## config.mk

```make
export PLATFORM = ihp-sg13g2
export DESIGN_NAME = minmax_burst_loader
export DESIGN_NICKNAME = d
export VERILOG_FILES = /design/src/rtl/minmax_burst_loader.sv
export SDC_FILE = /design/constraint.sdc
export NUM_CORES = 1
export LEC_CHECK = 0
export BUFFER_PORTS_ARGS = -buffer_cell sg13g2_buf_2
export CAP_MARGIN = 20
export CELL_PAD_IN_SITES_DETAIL_PLACEMENT = 0
export CELL_PAD_IN_SITES_GLOBAL_PLACEMENT = 1
export CORE_MARGIN = 35
export CORE_UTILIZATION = 30
export CTS_CLUSTER_SIZE = 4
export DETAILED_ROUTE_END_ITERATION = 8
export GPL_TIMING_DRIVEN = 0
export HOLD_SLACK_MARGIN = 0.05
export MAX_ROUTING_LAYER = Metal4
export PLACE_DENSITY_LB_ADDON = 0.1
export SYNTH_ARGS = -nofsm -noshare
export SYNTH_HDL_FRONTEND = slang
export SYNTH_SLANG_ARGS = --single-unit
```

## constraint.sdc

```tcl
create_clock -name clk -period 1.58 [get_ports clk]
set_clock_uncertainty 0.2 [all_clocks]
set_input_delay 0.316 -clock clk [delete_from_list [all_inputs] [get_ports clk]]
set_output_delay 0.316 -clock clk [all_outputs]
set_load 0.02 [all_outputs]
```

## src/rtl/minmax_burst_loader.sv

```systemverilog
// ============================================================================
// Module   : minmax_burst_loader
// Purpose  : Buffers (addr,data) pairs and replays them as one gap-free burst
//            to the min/max search stage, then waits for its result valid.
//            Optional macro MINMAX_LOADER_DEDUP_EN merges repeated addresses.
// Revision : 1.0 - initial release
// ============================================================================
`default_nettype none

module minmax_burst_loader #(
    parameter int AW    = 4,
    parameter int DW    = 5,
    parameter int DEPTH = 16,
    parameter int TMO   = 255
) (
    input  logic                        clk,
    input  logic                        rst,
    input  logic                        in_valid,
    output logic                        in_ready,
    input  logic [AW-1:0]               in_addr,
    input  logic [DW-1:0]               in_data,
    input  logic                        in_last,
    output logic                        s_vi,
    output logic                        takein,
    output logic [AW-1:0]               ai,
    output logic [DW-1:0]               di,
    input  logic                        vo_in,
    output logic                        busy,
    output logic [$clog2(DEPTH):0]      burst_len,
    output logic                        trunc,
    output logic                        done,
    output logic                        err_tmo
);

    localparam int c_CW = $clog2(DEPTH) + 1;
    localparam int c_SW = (DEPTH > 1) ? $clog2(DEPTH) : 1;
    localparam int c_TW = (TMO > 1) ? $clog2(TMO + 1) : 1;

    typedef enum logic [1:0] {
        COLLECT  = 2'd0,
        BURST    = 2'd1,
        WAIT_RES = 2'd2
    } state_t;

    state_t             r_state;
    state_t             w_state_nxt;

    logic [c_CW-1:0]    r_count;
    logic [c_CW-1:0]    r_rd;
    logic [c_CW-1:0]    r_len;
    logic [c_TW-1:0]    r_tmo;
    logic [AW+DW-1:0]   r_buf [DEPTH];
    logic               r_svi;
    logic               r_takein;
    logic [AW-1:0]      r_ai;
    logic [DW-1:0]      r_di;
    logic               r_busy;
    logic               r_trunc;
    logic               r_done;
    logic               r_err;

    logic [c_CW-1:0]    w_count_nxt;
    logic [c_SW-1:0]    w_wr_idx;
    logic               w_accept;
    logic               w_close;
    logic               w_tmo_hit;
    logic               w_release;

    assign in_ready  = (r_state == COLLECT) && (r_count < c_CW'(DEPTH));
    assign w_accept  = in_valid && in_ready;
    assign w_close   = w_accept && (in_last || (w_count_nxt == c_CW'(DEPTH)));
    assign w_tmo_hit = (TMO != 0) && (r_tmo == c_TW'(TMO - 1));
    assign w_release = (r_state == WAIT_RES) && (w_state_nxt == COLLECT);

`ifdef MINMAX_LOADER_DEDUP_EN
    logic [2**AW-1:0]   r_occ;
    logic [c_SW-1:0]    r_slot [2**AW];
    logic               w_dup;

    assign w_dup       = r_occ[in_addr];
    assign w_wr_idx    = w_dup ? r_slot[in_addr] : r_count[c_SW-1:0];
    assign w_count_nxt = w_dup ? r_count : r_count + c_CW'(1);

    always_ff @(posedge clk or posedge rst) begin
        if (rst) begin
            r_occ <= '0;
        end else if (w_release) begin
            r_occ <= '0;
        end else if (w_accept && !w_dup) begin
            r_occ[in_addr] <= 1'b1;
        end
    end

    // Slot map needs no reset: an entry is only read while its occupied bit is set.
    always_ff @(posedge clk) begin
        if (w_accept && !w_dup) begin
            r_slot[in_addr] <= r_count[c_SW-1:0];
        end
    end
`else
    assign w_wr_idx    = r_count[c_SW-1:0];
    assign w_count_nxt = r_count + c_CW'(1);
`endif

    always_comb begin
        w_state_nxt = r_state;
        case (r_state)
            COLLECT:  if (w_close) w_state_nxt = BURST;
            BURST:    if (r_rd == r_len) w_state_nxt = WAIT_RES;
            WAIT_RES: if (vo_in || w_tmo_hit) w_state_nxt = COLLECT;
            default:  w_state_nxt = COLLECT;
        endcase
    end

    always_ff @(posedge clk or posedge rst) begin
        if (rst) begin
            r_state <= COLLECT;
        end else begin
            r_state <= w_state_nxt;
        end
    end

    always_ff @(posedge clk) begin
        if (w_accept) begin
            r_buf[w_wr_idx] <= {in_addr, in_data};
        end
    end

    always_ff @(posedge clk or posedge rst) begin
        if (rst) begin
            r_count  <= '0;
            r_rd     <= '0;
            r_len    <= '0;
            r_tmo    <= '0;
            r_svi    <= 1'b0;
            r_takein <= 1'b0;
            r_ai     <= '0;
            r_di     <= '0;
            r_busy   <= 1'b0;
            r_trunc  <= 1'b0;
            r_done   <= 1'b0;
            r_err    <= 1'b0;
        end else begin
            r_trunc <= 1'b0;
            r_done  <= 1'b0;
            r_err   <= 1'b0;
            r_busy  <= (w_state_nxt != COLLECT);
            case (r_state)
                COLLECT: begin
                    if (w_accept) begin
                        r_count <= w_count_nxt;
                        if (w_close) begin
                            r_len   <= w_count_nxt;
                            r_rd    <= '0;
                            r_trunc <= !in_last && (w_count_nxt == c_CW'(DEPTH));
                        end
                    end
                end
                BURST: begin
                    if (r_rd == r_len) begin
                        r_svi <= 1'b0;
                        r_tmo <= '0;
                    end else begin
                        r_svi        <= 1'b1;
                        r_takein     <= 1'b1;
                        {r_ai, r_di} <= r_buf[r_rd[c_SW-1:0]];
                        r_rd         <= r_rd + c_CW'(1);
                    end
                end
                WAIT_RES: begin
                    if (vo_in) begin
                        r_done   <= 1'b1;
                        r_count  <= '0;
                        r_takein <= 1'b0;
                    end else if (w_tmo_hit) begin
                        r_err    <= 1'b1;
                        r_count  <= '0;
                        r_takein <= 1'b0;
                    end else begin
                        r_tmo <= r_tmo + c_TW'(1);
                    end
                end
                default: ;
            endcase
        end
    end

    assign s_vi      = r_svi;
    assign takein    = r_takein;
    assign ai        = r_ai;
    assign di        = r_di;
    assign busy      = r_busy;
    assign burst_len = r_len;
    assign trunc     = r_trunc;
    assign done      = r_done;
    assign err_tmo   = r_err;

endmodule

`default_nettype wire

```

# Word level (Yosys, flattened, before mapping)

Memories as Yosys holds them, arrays and structs flattened. A register that Yosys moved wholly into a read port is not among the register bits.
Index checks and enable logic that the tools add are counted.

Output and inout bits: 21
Register bits: 31
Memories: 1
Bits in writable memories: 144
Input bits: 14
Bits in read-only memories: 0
Bits in latches: 0

Equal/unequal tests: 12
Reductions and logical operators: 18
Add/sub/neg operators: 3
Shift-type cells: 0
Div/mod/pow operators: 0
Bitwise logic cells: 1
Multipliers: 0
$lt $le $gt $ge: 1
Muxes and demuxes: 31

Memory list:

| name  | depth | width | rd ports | clocked after Yosys merged registers in | wr ports | RTL line | source |
|---|---|---|---|---|---|---|---|
| r_buf | 16    | 9     | 1        | 1                                       | 1        | 52       | `logic [AW+DW-1:0] r_buf [DEPTH];` |

Operators by type and width:

| kind                                                                   | count |
|---|---|
| 5-bit 2-to-1 mux                                                       | 6 |
| 8-bit 2-to-1 mux                                                       | 3 |
| 5-bit one-hot mux with 2 select lines                                  | 2 |
| 8-bit one-hot mux with 2 select lines                                  | 1 |
| 1-bit 2-to-1 mux                                                       | 14 |
| 2-bit != test (second input constant)                                  | 6 |
| 5-bit by 1-bit adder with 5-bit output (second input constant)         | 2 |
| 3-bit AND reduction                                                    | 3 |
| 8-bit by 1-bit adder with 8-bit output (second input constant)         | 1 |
| 8-bit equality test (second input constant)                            | 1 |
| 4-bit AND reduction                                                    | 2 |
| 2-bit nonzero test                                                     | 4 |
| 2-bit 2-to-1 mux                                                       | 3 |
| 2-bit one-hot mux with 3 select lines                                  | 1 |
| 5-bit equality test                                                    | 1 |
| 5-bit equality test (second input constant)                            | 1 |
| 5-bit less-than comparator (second input constant)                     | 1 |
| 1-bit logical AND                                                      | 4 |
| 3-bit != test (second input constant)                                  | 1 |
| 2-bit by 1-bit equality test with 1-bit output (second input constant) | 1 |
| 2-bit equality test (second input constant)                            | 1 |
| 2-bit logical NOT                                                      | 1 |
| 1-bit logical OR                                                       | 2 |
| 1-bit one-hot mux with 2 select lines                                  | 1 |
| 3 further kinds                                                        | 3 |

# Depth between registers and ports, before layout

Gate-level depths: netlist of run 1.

Word-level depth: 7
Mapped depth: 8

# Worst setup path after synthesis of run 1

OpenSTA, ideal clock, no wires.

Path type: register to register
From: register r_rd[1]
To: register r_ai[2] (netlist: ai[2])
Stages on the path, launching flop included: 7
Required time: 1.256 ns
Setup time: 0.124 ns
Buffers on the path: 2
Setup slack: 0.216 ns
Arrival: 1.039 ns
Cell sequence: dfrbpq_1 -> buf_1 -> buf_2 -> mux4_1 -> mux2_1 -> a221oi_1 -> a21oi_1

Word-level cells in the longest chain between the ends: 3

Ends and longest elaborated chain:

| element                              | RTL line | source |
|---|---|---|
| start, declared                      | 49       | `logic [c_CW-1:0] r_rd;` |
| start signal, assigned               | 167      | `r_rd <= r_rd + c_CW'(1);` |
| 5-bit equality test                  | 160      | `if (r_rd == r_len) begin` |
| 1-bit inverter (no source line)      | n/a      |  |
| 2-bit AND reduction (no source line) | n/a      |  |
| end signal, assigned                 | 166      | `{r_ai, r_di} <= r_buf[r_rd[c_SW-1:0]];` |
| end, declared                        | 55       | `logic [AW-1:0] r_ai;` |

Parallel ways exist; a longest one is shown, timed or not.
A chain may end at the register's enable or synchronous reset.

# Worst setup path in the final report of run 1

Same ends and word-level chain as after synthesis.

==> results of run 1 <==
## cells by family (layout without fill, tap and decap cells)
| group | after synthesis | in the layout |
|---|---|---|
| mux | 202 | 202 |
| flops | 184 | 184 |
| simple gates | 110 | 110 |
| buf+inv | 92 | 276 |
| compound gates | 64 | 64 |
| xor+xnor | 9 | 9 |
| other cells | 1 | 144 |
## worst reg2reg max path, stage delays in order, from the launching register on
cell and delay (ns):
sg13g2_dfrbpq_2 0.22, sg13g2_buf_8 0.09, sg13g2_buf_16 0.08, sg13g2_buf_1 0.18
sg13g2_mux4_1 0.28, sg13g2_mux2_1 0.15, sg13g2_a221oi_1 0.19, sg13g2_a21oi_1 0.06
## state kept, by name, summed over array words and instances, names as in the netlist
| register | flops |
|---|---|
| r_rd | 5 |
| s_vi | 1 |
| busy | 1 |
| trunc | 1 |
| di | 5 |
| r_state | 2 |
| r_count | 5 |
| burst_len | 5 |
| done | 1 |
| takein | 1 |
| r_tmo | 8 |
| r_buf | 144 |
| err_tmo | 1 |
| ai | 4 |
## layer usage
metal | vias up | global-route usage, %
Metal4 | 0 | 0
Metal3 | 32 | 9.81
Metal5 | - | -
Metal2 | 2697 | 12.6
Metal1 | 3032 | -
## synth_stat cells, types with 8 or more instances
master,n
sg13g2_nand2_1,29
sg13g2_mux2_1,173
sg13g2_buf_2,23
sg13g2_buf_4,12
sg13g2_nand2b_1,11
sg13g2_buf_1,31
sg13g2_mux4_1,29
sg13g2_inv_1,24
sg13g2_nand3_1,12
sg13g2_nor2_1,21
sg13g2_o21ai_1,25
sg13g2_a21oi_1,15
sg13g2_a22oi_1,9
sg13g2_dfrbpq_1,184
sg13g2_a221oi_1,8
## layout make-up
cell class              instances  area [um2]  area share (%)
flip-flops and latches        184        9020            44.1
multi-input cells             385        6080            29.7
repair buffers                134        1850            9.04
clock buffers                  49        1500            7.35
tie cells                     144        1050            5.11
plain buffers                  61         777            3.80
inverters                      24         134           0.656
clock inverters                 8        43.5           0.213
## power by group
group,internal (uW),switching (uW),total [uW]
clock network,3020,1500,4520
logic,3580,2690,6270
registers,9070,683,9760
total,15700,4880,20600
## stage by stage
stage,hold WS (ns),power [uW],cell area [um2],setup TNS (ns),util [%]
after floorplan,0.0636,13400,16900,0,-
after global placement,0.0815,14900,17100,-12.01,33.4
after detailed placement,0.0794,15200,17500,-69.01,34.1
after CTS,0.0842,20400,20100,-1.25,39.3
after global routing,0.0977,21500,20500,-0.352,40.0
final,0.0888,20600,20500,0,40.0
## worst min-delay path by stage
stage	to	cells past startpoint	slack, ns	from
4_1_cts	r_buf[6][7]	2	0.08	in_addr[2]
3_3_place_gp	ai[2]	2	0.08	ai[2]
2_1_floorplan	r_tmo[6]	2	0.06	r_tmo[6]
6_report	di[2]	2	0.09	di[2]
5_1_grt	ai[2]	2	0.1	ai[2]
3_5_place_dp	r_tmo[6]	2	0.08	r_tmo[6]
## what timing repair did
action | in CTS | in global routing
pin swaps | 10 | 11
hold endpoints to repair | 49 | 0
resized for setup | 126 | 33
setup buffers | 26 | 23
endpoints found under the setup margin | 173 | 140
hold buffers | 10 | 0
==> out/results.md, run 1 <==
| Metric | Value | Unit |
| --- | --- | --- |
| Category of the worst setup path capture point | flop | - |
| Antenna cell count | 0 | - |
| Power density over the cells | 1000 | mW/mm2 |
| Maximum level of the CTS H-tree | 5 | - |
| CP max-delay cell | sg13g2_mux4_1 | - |
| Initial core utilization | 30.9 | % |
| Worst rel slew slack | 85.9 | % |
| Synth warnings | 1 | - |
| Congestion Overflow GR | 0 | - |
| Simple logic cell fraction of the synthesized area | 6.12 | % |
| Total number of nets in the final design | 997 | - |
| Final routed DRC violation total | 0 | - |
| Amount of wire on Metal3 after detailed routing | 18.3 | mm |
| Summed instance area of the synthesized netlist | 0.0158 | mm2 |
| Critical path class | flop to flop | - |
| Horiz. Die Dim | 300 | um |
| Fin crit share | 98.8 | % |
| Post-synthesis compound-gate area fraction | 4.21 | % |
| Detailed-route via count | 5761 | - |
| Leakage | 2.08 | uW |
| Synth unique cells | 34 | - |
| Total of flip-flops plus latches after synthesis | 184 | - |
| Mean instance size in the synthesized netlist | 23.9 | um2 |
| Dominant combinational cell family by area after synthesis | multiplexers | - |
| Via-to-Cell Ratio | 5.83 | - |
| 1st-pass router iterations | 4 | - |
| CP Launch Point | r_rd[1] | - |
| Total global routing track utilization | 7.66 | % |
| Synth area leader | sg13g2_dfrbpq_1 | - |
| Violations in the final reports | max-fanout violations | - |
| Cells taking the most area after synthesis | sg13g2_dfrbpq_1 57%, sg13g2_mux2_1 20%, sg13g2_mux4_1 7.0%, sg13g2_o21ai_1 1.4%, sg13g2_buf_1 1.4% | - |
| Final Hold Vio Count | 0 | - |
| Vias in the first global route | 6473 | - |
| Drt first-iter violations | 201 | - |
| Overall routed net length | 37.9 | mm |
| Routed Metal4 length | 449 | um |
| Reg2reg start | r_rd[1] | - |
| Layout overhead on the synthesized area | 29.3 | % |
| Metal2 Routed Length | 19.2 | mm |
| Depth of the worst register-to-register path | 7 | - |
| Commonest non-fill, non-tap cell in the layout | sg13g2_dfrbpq_1 | - |
| Commonest register cell after synthesis | sg13g2_dfrbpq_1 | - |
| Clock Path Buffers | 3 | - |
| Xor and xnor fraction of the mapped netlist area | 0.826 | % |
| Instance count on the critical path | 7 | - |
| Post-route setup slack | 0.0191 | ns |
| Die Span Y | 300 | um |
| Count of buffering cells on the critical path with inverters included | 3 | - |
| Top routing layer in use | Metal4 | - |
| Final routed wire length divided by cell count | 38.4 | um |
| Quantity of I/O buffers inserted on ports | 25 | - |
| Area share of the largest cell type after synthesis | 57.0 | % |
| Post-layout minimum cycle time | 1.56 | ns |
| End point of the critical path | ai[2] | - |
| Classification of the worst-slack hold path | flop to flop | - |
| RSZ-0062 raised after global routing | true | - |
| Reg-to-reg slack, setup | 0.02 | ns |
| Max-Cap Viols | 0 | - |
| Crit start category | flop | - |
| Root Buffer | sg13g2_buf_8 | - |
| Total CTS buffers | 49 | - |
| Worst reg2reg endpoint | ai[2] | - |
| Most frequent cells in the layout | 179 x sg13g2_dfrbpq_1, 172 x sg13g2_mux2_1, 144 x sg13g2_tiehi | - |
| Pin count of the biggest net entering global routing | 17 | - |
| Critical Path, Cell by Cell | buf_8 > buf_16 > buf_1 > mux4_1 > mux2_1 > a221oi_1 > a21oi_1 | - |
| Worst-path fanout max | 7 | - |
| Number of instances in the synthesized netlist | 662 | - |
| Worst vdd rail ir drop | 12.3 | mV |
| Routability-driven placement congestion ratio | 0.588 | - |
| Final std cells w/o fill | 989 | - |
| Share of post-route cells with drive strength above 1 | 19.1 | % |
| CTS tree | built | - |
| Count of filler cells inserted in the layout | 3046 | - |
| Critical path data arrival time | 1.61 | ns |
| Crit path required time | 1.63 | ns |
| Antenna violations before repair | 0 | - |
| Well-tap cell count | 0 | - |
| Actual transition at the worst max-transition pin | 0.353 | ns |
| # clock sinks | 184 | - |
| Final Setup Violations | 0 | - |
| Global-route wire length before repair | 54.3 | mm |
| Cell type group with the largest total delay on the critical path | multiplexers | - |
| Share of synthesized area spent on multiplexers | 26.8 | % |
| Die area | 0.0898 | mm2 |
| Detail Route Antenna Nets | 0 | - |
| DP Cell Count | 883 | - |
| Half-perimeter wire length after placement | 27.7 | mm |
| Placeable Area | 0.0512 | mm2 |
| Pins over their fanout limit | 1 | - |
| Top-level port count | 35 | - |
| Outcome | complete, but fails checks | - |
| Clock latency of the later-clocked register in the worst-skew pair | 0.37 | ns |
| Max Transition Viols Final | 0 | - |
| Post-place setup slack | -1.06 | ns |
| Clock Pin Slew Worst Setup and Hold Paths | 0.03 | ns |
| Standard-cell rows | 59 | - |
| Delay of the slowest cell on the worst path | 0.28 | ns |
| Max frequency | 641 | MHz |
| Portion of the post-synthesis area used by sequential elements | 57.0 | % |
(Power assumes the default switching activity.)
==> inputs of run 2 (changes only) <==
- PLACE_DENSITY: not set -> 0.59
- PLACE_DENSITY_LB_ADDON: 0.1 -> not set
- clock period: 1.58 -> 1.25 ns (I/O delays scaled with it)
==> run 2 against run 1 <==
  * The run ends with max-fanout violations, negative setup slack unresolved
  * Final cell count rose by 5.0%
  * Worst hold slack got worse by 0.00057 ns
  * Critical path depth rose by 3
  * Setup slack got worse by 0.33 ns
  * Wire length fell by 0.97%
  * Critical path type unchanged
  * Combinational power rose by 50%
  * Largest cell class unchanged
  * Power rose by 34%
  * Sequential power rose by 26%
  * Clock power rose by 28%
==> out/results.md, run 2 (synthesized netlist as in run 1, its figures left out) <==
| Metric | Value | Unit |
| --- | --- | --- |
| Outcome | complete, but fails checks | - |
| Violations in the final reports | max-fanout violations, negative setup slack | - |
| Category of the worst setup path capture point | flop | - |
| Die Span Y | 300 | um |
| Cell Int Power | 21000 | uW |
| Layout overhead on the synthesized area | 40.7 | % |
| Clock latency of the later-clocked register in the worst-skew pair | 0.38 | ns |
| Sw frac | 23.5 | % |
| Antenna violations before repair | 0 | - |
| Aggregate negative setup slack | -42.00 | ns |
| 1st-pass router iterations | 4 | - |
| Clock Pin Slew Worst Setup and Hold Paths | 0.03 | ns |
| Max frequency | 639 | MHz |
| Share of post-route cells with drive strength above 1 | 24.2 | % |
| Register area | 0.00902 | mm2 |
| Crit start category | flop | - |
| Total CTS buffers | 49 | - |
| Standard-cell rows | 59 | - |
| Critical path data arrival time | 1.62 | ns |
| Root Buffer | sg13g2_buf_8 | - |
| Post-layout minimum cycle time | 1.57 | ns |
| Routability-driven placement congestion ratio | 0.592 | - |
| Horiz. Die Dim | 300 | um |
| Count of filler cells inserted in the layout | 2905 | - |
| Register with the most flip-flops | r_buf | - |
| CTS tree | built | - |
| Classification of the worst-slack hold path | flop to flop | - |
| Smallest hold slack | 0.0882 | ns |
| Overall routed net length | 37.6 | mm |
| Worst-path fanout max | 8 | - |
| Crit path required time | 1.31 | ns |
| Quantity of I/O buffers inserted on ports | 25 | - |
| Half-perimeter wire length after placement | 25.5 | mm |
| Final Setup Violations | 183 | - |
| Total global routing track utilization | 7.70 | % |
| Maximum level of the CTS H-tree | 5 | - |
| Via-to-Cell Ratio | 5.85 | - |
| Flip-flop count of the largest register after layout | 144 | - |
| Worst rel slew slack | 88.3 | % |
| Fin crit share | 125 | % |
| Pin count of the biggest net entering global routing | 17 | - |
| Top-level port count | 35 | - |
| Final routed DRC violation total | 0 | - |
| Congestion Overflow GR | 0 | - |
| Most frequent cells in the layout | 180 x sg13g2_dfrbpq_1, 173 x sg13g2_mux2_1, 144 x sg13g2_tiehi | - |
| Worst vdd rail ir drop | 10.2 | mV |
| Initial core utilization | 30.9 | % |
| RSZ-0062 raised after global routing | true | - |
| Well-tap cell count | 0 | - |
| Area of the multi-input gates | 0.00617 | mm2 |
| Drt first-iter violations | 269 | - |
| Antenna cell count | 0 | - |
| Max Transition Viols Final | 0 | - |
| Final routed wire length divided by cell count | 36.2 | um |
| Total number of nets in the final design | 1046 | - |
| Critical path class | flop to flop | - |
| Max-Cap Viols | 0 | - |
| Relative contribution of sequential cells to total power | 44.8 | % |
| Largest registers | r_buf (144), r_tmo (8) | - |
| Pins over their fanout limit | 1 | - |
| Combinational share of power | 34.1 | % |
| Die area | 0.0898 | mm2 |
| Global-route wire length before repair | 54.6 | mm |
| Leakage | 2.02 | uW |
| Placeable Area | 0.0512 | mm2 |
| Switching power | 6470 | uW |
| Final Hold Vio Count | 0 | - |
| Detailed-route via count | 6074 | - |
| Actual transition at the worst max-transition pin | 0.294 | ns |
| Detail Route Antenna Nets | 0 | - |
| Post-route setup slack | -0.315 | ns |
| Commonest non-fill, non-tap cell in the layout | sg13g2_dfrbpq_1 | - |
| Vias in the first global route | 6627 | - |
| # clock sinks | 184 | - |
| Clock share of power | 21.0 | % |
| Clock Path Buffers | 3 | - |
| Power density over the cells | 1230 | mW/mm2 |
[run 2: changes by cell type in the layout (fill, tap and decap cells not counted), sizes merged]
cell	change
buf	+47
dlygate4sd3	+2
[run 2: metrics by stage]
step           worst slack [ns]  cells  total power [uW]  area [um2]  utilization, %
2_1_floorplan           -0.0954    805             17100       17000               -
3_3_place_gp             -0.520    830             19000       17200            33.7
3_5_place_dp              -1.22    883             19300       17600            34.5
4_1_cts                  -0.340   1029             27300       21900            42.9
5_1_grt                  -0.410   1038             28700       22300            43.5
6_report                 -0.315   1038             27500       22300            43.5
[run 2: repair_timing]
item,CTS,global route
endpoints found under the setup margin,184,183
hold endpoints to repair,74,0
resized for setup,241,38
hold buffers,12,0
setup buffers,88,16
pin swaps,36,15
[run 2: area by class of cell]
type | instances | share of cell area (%)
clock inverter | 8 | 0.196
tie | 144 | 4.70
sequential | 184 | 40.5
buffer | 59 | 4.32
clock buffer | 49 | 6.76
timing repair buffer | 185 | 15.2
inverter | 24 | 0.603
multi-input combinational | 385 | 27.7
[run 2: path summary, 6_finish.rpt]
path	startpoint	end	slack, ns	depth (start not counted)
max in group asynchronous	rst	r_tmo[1]	0.10	5
min in group asynchronous	rst	r_count[1]	0.17	3
worst min register to register	di[2]	di[2]	0.09	2
worst max register to register	r_state[1]	r_buf[14][0]	-0.32	10
worst min-delay path	di[2]	di[2]	0.09	2
worst max-delay path	r_state[1]	r_buf[14][0]	-0.32	10
[run 2: worst max-delay path, cell delays in order, from the launching register on]
cell and delay, ns:
sg13g2_dfrbpq_2 0.20, sg13g2_buf_16 0.08, sg13g2_nand2b_2 0.11, sg13g2_buf_4 0.09, sg13g2_nor3_2 0.09, sg13g2_and3_2 0.18, sg13g2_buf_1 0.08, sg13g2_nand3_1 0.09
sg13g2_buf_4 0.12, sg13g2_buf_16 0.09, sg13g2_mux2_1 0.13
[run 2: power by group through the flow]
stage	clock, uW	combinational [uW]	sequential [uW]
after floorplan	0	4880	12200
after global placement	0	6620	12300
after detailed placement	0	6980	12300
after CTS	5840	9210	12300
after global routing	6100	10100	12500
final	5770	9380	12300
[run 2: layer usage]
metal   global-route usage, %  part of all wire (%)  wire length, um
Metal4                  0.127                   3.0             1140
Metal3                   8.90                    43            16300
Metal5                      -                     0                0
Metal2                   13.8                    54            20100
==> inputs of run 3 (changes only) <==
- GPL_ROUTABILITY_DRIVEN: not set -> 0
- clock period: 1.25 -> 1.35 ns (I/O delays scaled with it)
==> run 3 against run 2 <==
  * The run still ends with max-fanout violations, negative setup slack unresolved
  * Via count is 4.4% lower
  * Clock power is 7.8% lower
  * Design area down 3.2%
  * Die area did not move
  * Sequential cell count is the same
  * Critical path depth fell by 2
  * Largest cell class unchanged
  * Largest power group unchanged
  * Highest routed layer unchanged
==> out/results.md, run 3 (synthesized netlist as in run 1, its figures left out) <==
| Metric | Value | Unit |
| --- | --- | --- |
| Outcome | complete, but fails checks | - |
| Violations in the final reports | max-fanout violations, negative setup slack | - |
| Antenna cell count | 0 | - |
| Max-Cap Viols | 0 | - |
| Detailed-route via count | 5807 | - |
| Final routed wire length divided by cell count | 34.0 | um |
| Antenna violations before repair | 0 | - |
| Die Span Y | 300 | um |
| Final Setup Violations | 167 | - |
| Die area | 0.0898 | mm2 |
| Flip-flop count of the largest register after layout | 144 | - |
| Final non-filler cell area | 0.0215 | mm2 |
| 1st-pass router iterations | 5 | - |
| Pins over their fanout limit | 1 | - |
| Half-perimeter wire length after placement | 25.1 | mm |
| Total number of nets in the final design | 1034 | - |
| Detail Route Antenna Nets | 0 | - |
| Post-place setup slack | -1.20 | ns |
| Top-level port count | 35 | - |
| Root Buffer | sg13g2_buf_8 | - |
| Aggregate negative setup slack | -11.34 | ns |
| Crit start category | flop | - |
| Pin count of the biggest net entering global routing | 17 | - |
| Critical path class | flop to flop | - |
| Overall routed net length | 34.8 | mm |
| Total global routing track utilization | 7.02 | % |
| Post-placement cell area | 0.0175 | mm2 |
| Global-route wire length before repair | 50.6 | mm |
| Fin crit share | 110 | % |
| Count of filler cells inserted in the layout | 2979 | - |
| Most frequent cells in the layout | 179 x sg13g2_dfrbpq_1, 167 x sg13g2_mux2_1, 144 x sg13g2_tiehi | - |
| Leakage | 2.04 | uW |
| Standard-cell rows | 59 | - |
| Layout overhead on the synthesized area | 36.2 | % |
| Horiz. Die Dim | 300 | um |
| Via-to-Cell Ratio | 5.66 | - |
| Clock Path Buffers | 3 | - |
| Register with the most flip-flops | r_buf | - |
| Placeable Area | 0.0512 | mm2 |
| Clock latency of the later-clocked register in the worst-skew pair | 0.37 | ns |
| Post-layout minimum cycle time | 1.49 | ns |
| Worst vdd rail ir drop | 30.5 | mV |
| Maximum level of the CTS H-tree | 5 | - |
| Routed Metal4 length | 142 | um |
| Category of the worst setup path capture point | flop | - |
| Critical path data arrival time | 1.54 | ns |
| Well-tap cell count | 0 | - |
| Post-route setup slack | -0.137 | ns |
| Classification of the worst-slack hold path | input port to flop | - |
| Largest registers | r_buf (144), r_tmo (8) | - |
| Share of post-route cells with drive strength above 1 | 23.6 | % |
| Commonest non-fill, non-tap cell in the layout | sg13g2_dfrbpq_1 | - |
| Amount of wire on Metal3 after detailed routing | 16.4 | mm |
| Total CTS buffers | 49 | - |
| CTS tree | built | - |
| # clock sinks | 184 | - |
| Final Hold Vio Count | 0 | - |
| Initial core utilization | 30.9 | % |
| Power density over the cells | 1150 | mW/mm2 |
| Quantity of I/O buffers inserted on ports | 25 | - |
| Metal2 Routed Length | 18.3 | mm |
| Smallest hold slack | 0.0754 | ns |
| Clock Pin Slew Worst Setup and Hold Paths | 0.03 | ns |
| Max frequency | 672 | MHz |
| Congestion Overflow GR | 0 | - |
| Actual transition at the worst max-transition pin | 0.241 | ns |
| Worst rel slew slack | 90.4 | % |
| Crit path required time | 1.40 | ns |
| Max Transition Viols Final | 0 | - |
| Worst-path fanout max | 8 | - |
| RSZ-0062 raised after global routing | true | - |
| Drt first-iter violations | 209 | - |
| Final routed DRC violation total | 0 | - |
| Vias in the first global route | 6499 | - |
-- run 3: changes by cell type in the layout (fill, tap and decap cells not counted), moves of 3 or more --
cell | before | now
sg13g2_buf_16 | 52 | 41
sg13g2_buf_2 | 52 | 61
sg13g2_buf_4 | 17 | 13
sg13g2_nor2_2 | 3 | 6
sg13g2_nand2_2 | 17 | 20
sg13g2_buf_1 | 74 | 82
sg13g2_buf_8 | 86 | 73
sg13g2_mux2_1 | 173 | 167
sg13g2_mux2_2 | 0 | 6
sg13g2_nand2_1 | 12 | 9
sg13g2_nor2_1 | 18 | 15
-- run 3: through the flow --
stage	power [uW]	instances	util, %
2_1_floorplan	15700	805	-
3_3_place_gp	17300	830	33.4
3_5_place_dp	17600	884	34.2
4_1_cts	24600	1006	41.1
5_1_grt	25800	1026	42.1
6_report	24700	1026	42.1
-- run 3: what timing repair did --
action,4_1_cts,5_1_grt
setup buffers,67,36
hold buffers,11,0
endpoints found under the hold margin,68,0
resized for setup,196,65
endpoints found under the setup margin,191,191
pin swaps,27,41
-- run 3: metal layers --
metal   vias up  share of wire, %  track usage (%)
Metal4        0              0.41                0
Metal3       24                47             8.86
Metal1     3116                 -                -
Metal2     2667                53             11.7
Metal5        -                 0                -
-- run 3: power by group --
| group | internal, uW | switching, uW | total [uW] |
|---|---|---|---|
| Clock | 3530 | 1780 | 5320 |
| Combinational | 4800 | 3200 | 8000 |
| Sequential | 10600 | 801 | 11400 |
| Total | 19000 | 5780 | 24700 |
-- run 3: worst max-delay path: stages (launching register included) --
cell	delay, ns
sg13g2_dfrbpq_2	0.20
sg13g2_nand2b_2	0.11
sg13g2_or3_1	0.20
sg13g2_nor3_2	0.13
sg13g2_buf_2	0.12
sg13g2_nand3_1	0.08
sg13g2_buf_4	0.11
sg13g2_buf_16	0.08
sg13g2_mux2_1	0.13
-- run 3: layout make-up --
class / instances / area, um2 / area share (%)
Timing Repair Buffer: 178 / 2880 / 13.4
Clock buffer: 49 / 1500 / 6.98
Clock inverter: 8 / 43.5 / 0.202
Multi-Input combinational cell: 385 / 6180 / 28.7
Sequential cell: 184 / 9020 / 41.9
Inverter: 24 / 145 / 0.674
Tie cell: 144 / 1050 / 4.85
Buffer: 54 / 717 / 3.33
-- run 3: worst paths after layout --
check | start | slack, ns | cells after the start | endpoint
max | r_state[1] | -0.14 | 8 | r_buf[13][5]
min | in_data[3] | 0.08 | 3 | r_buf[12][3]
max reg2reg | r_state[1] | -0.14 | 8 | r_buf[13][5]
min reg2reg | r_tmo[6] | 0.09 | 2 | r_tmo[6]
max in group asynchronous | rst | 0.11 | 6 | r_rd[0]
min in group asynchronous | rst | 0.15 | 3 | ai[1]
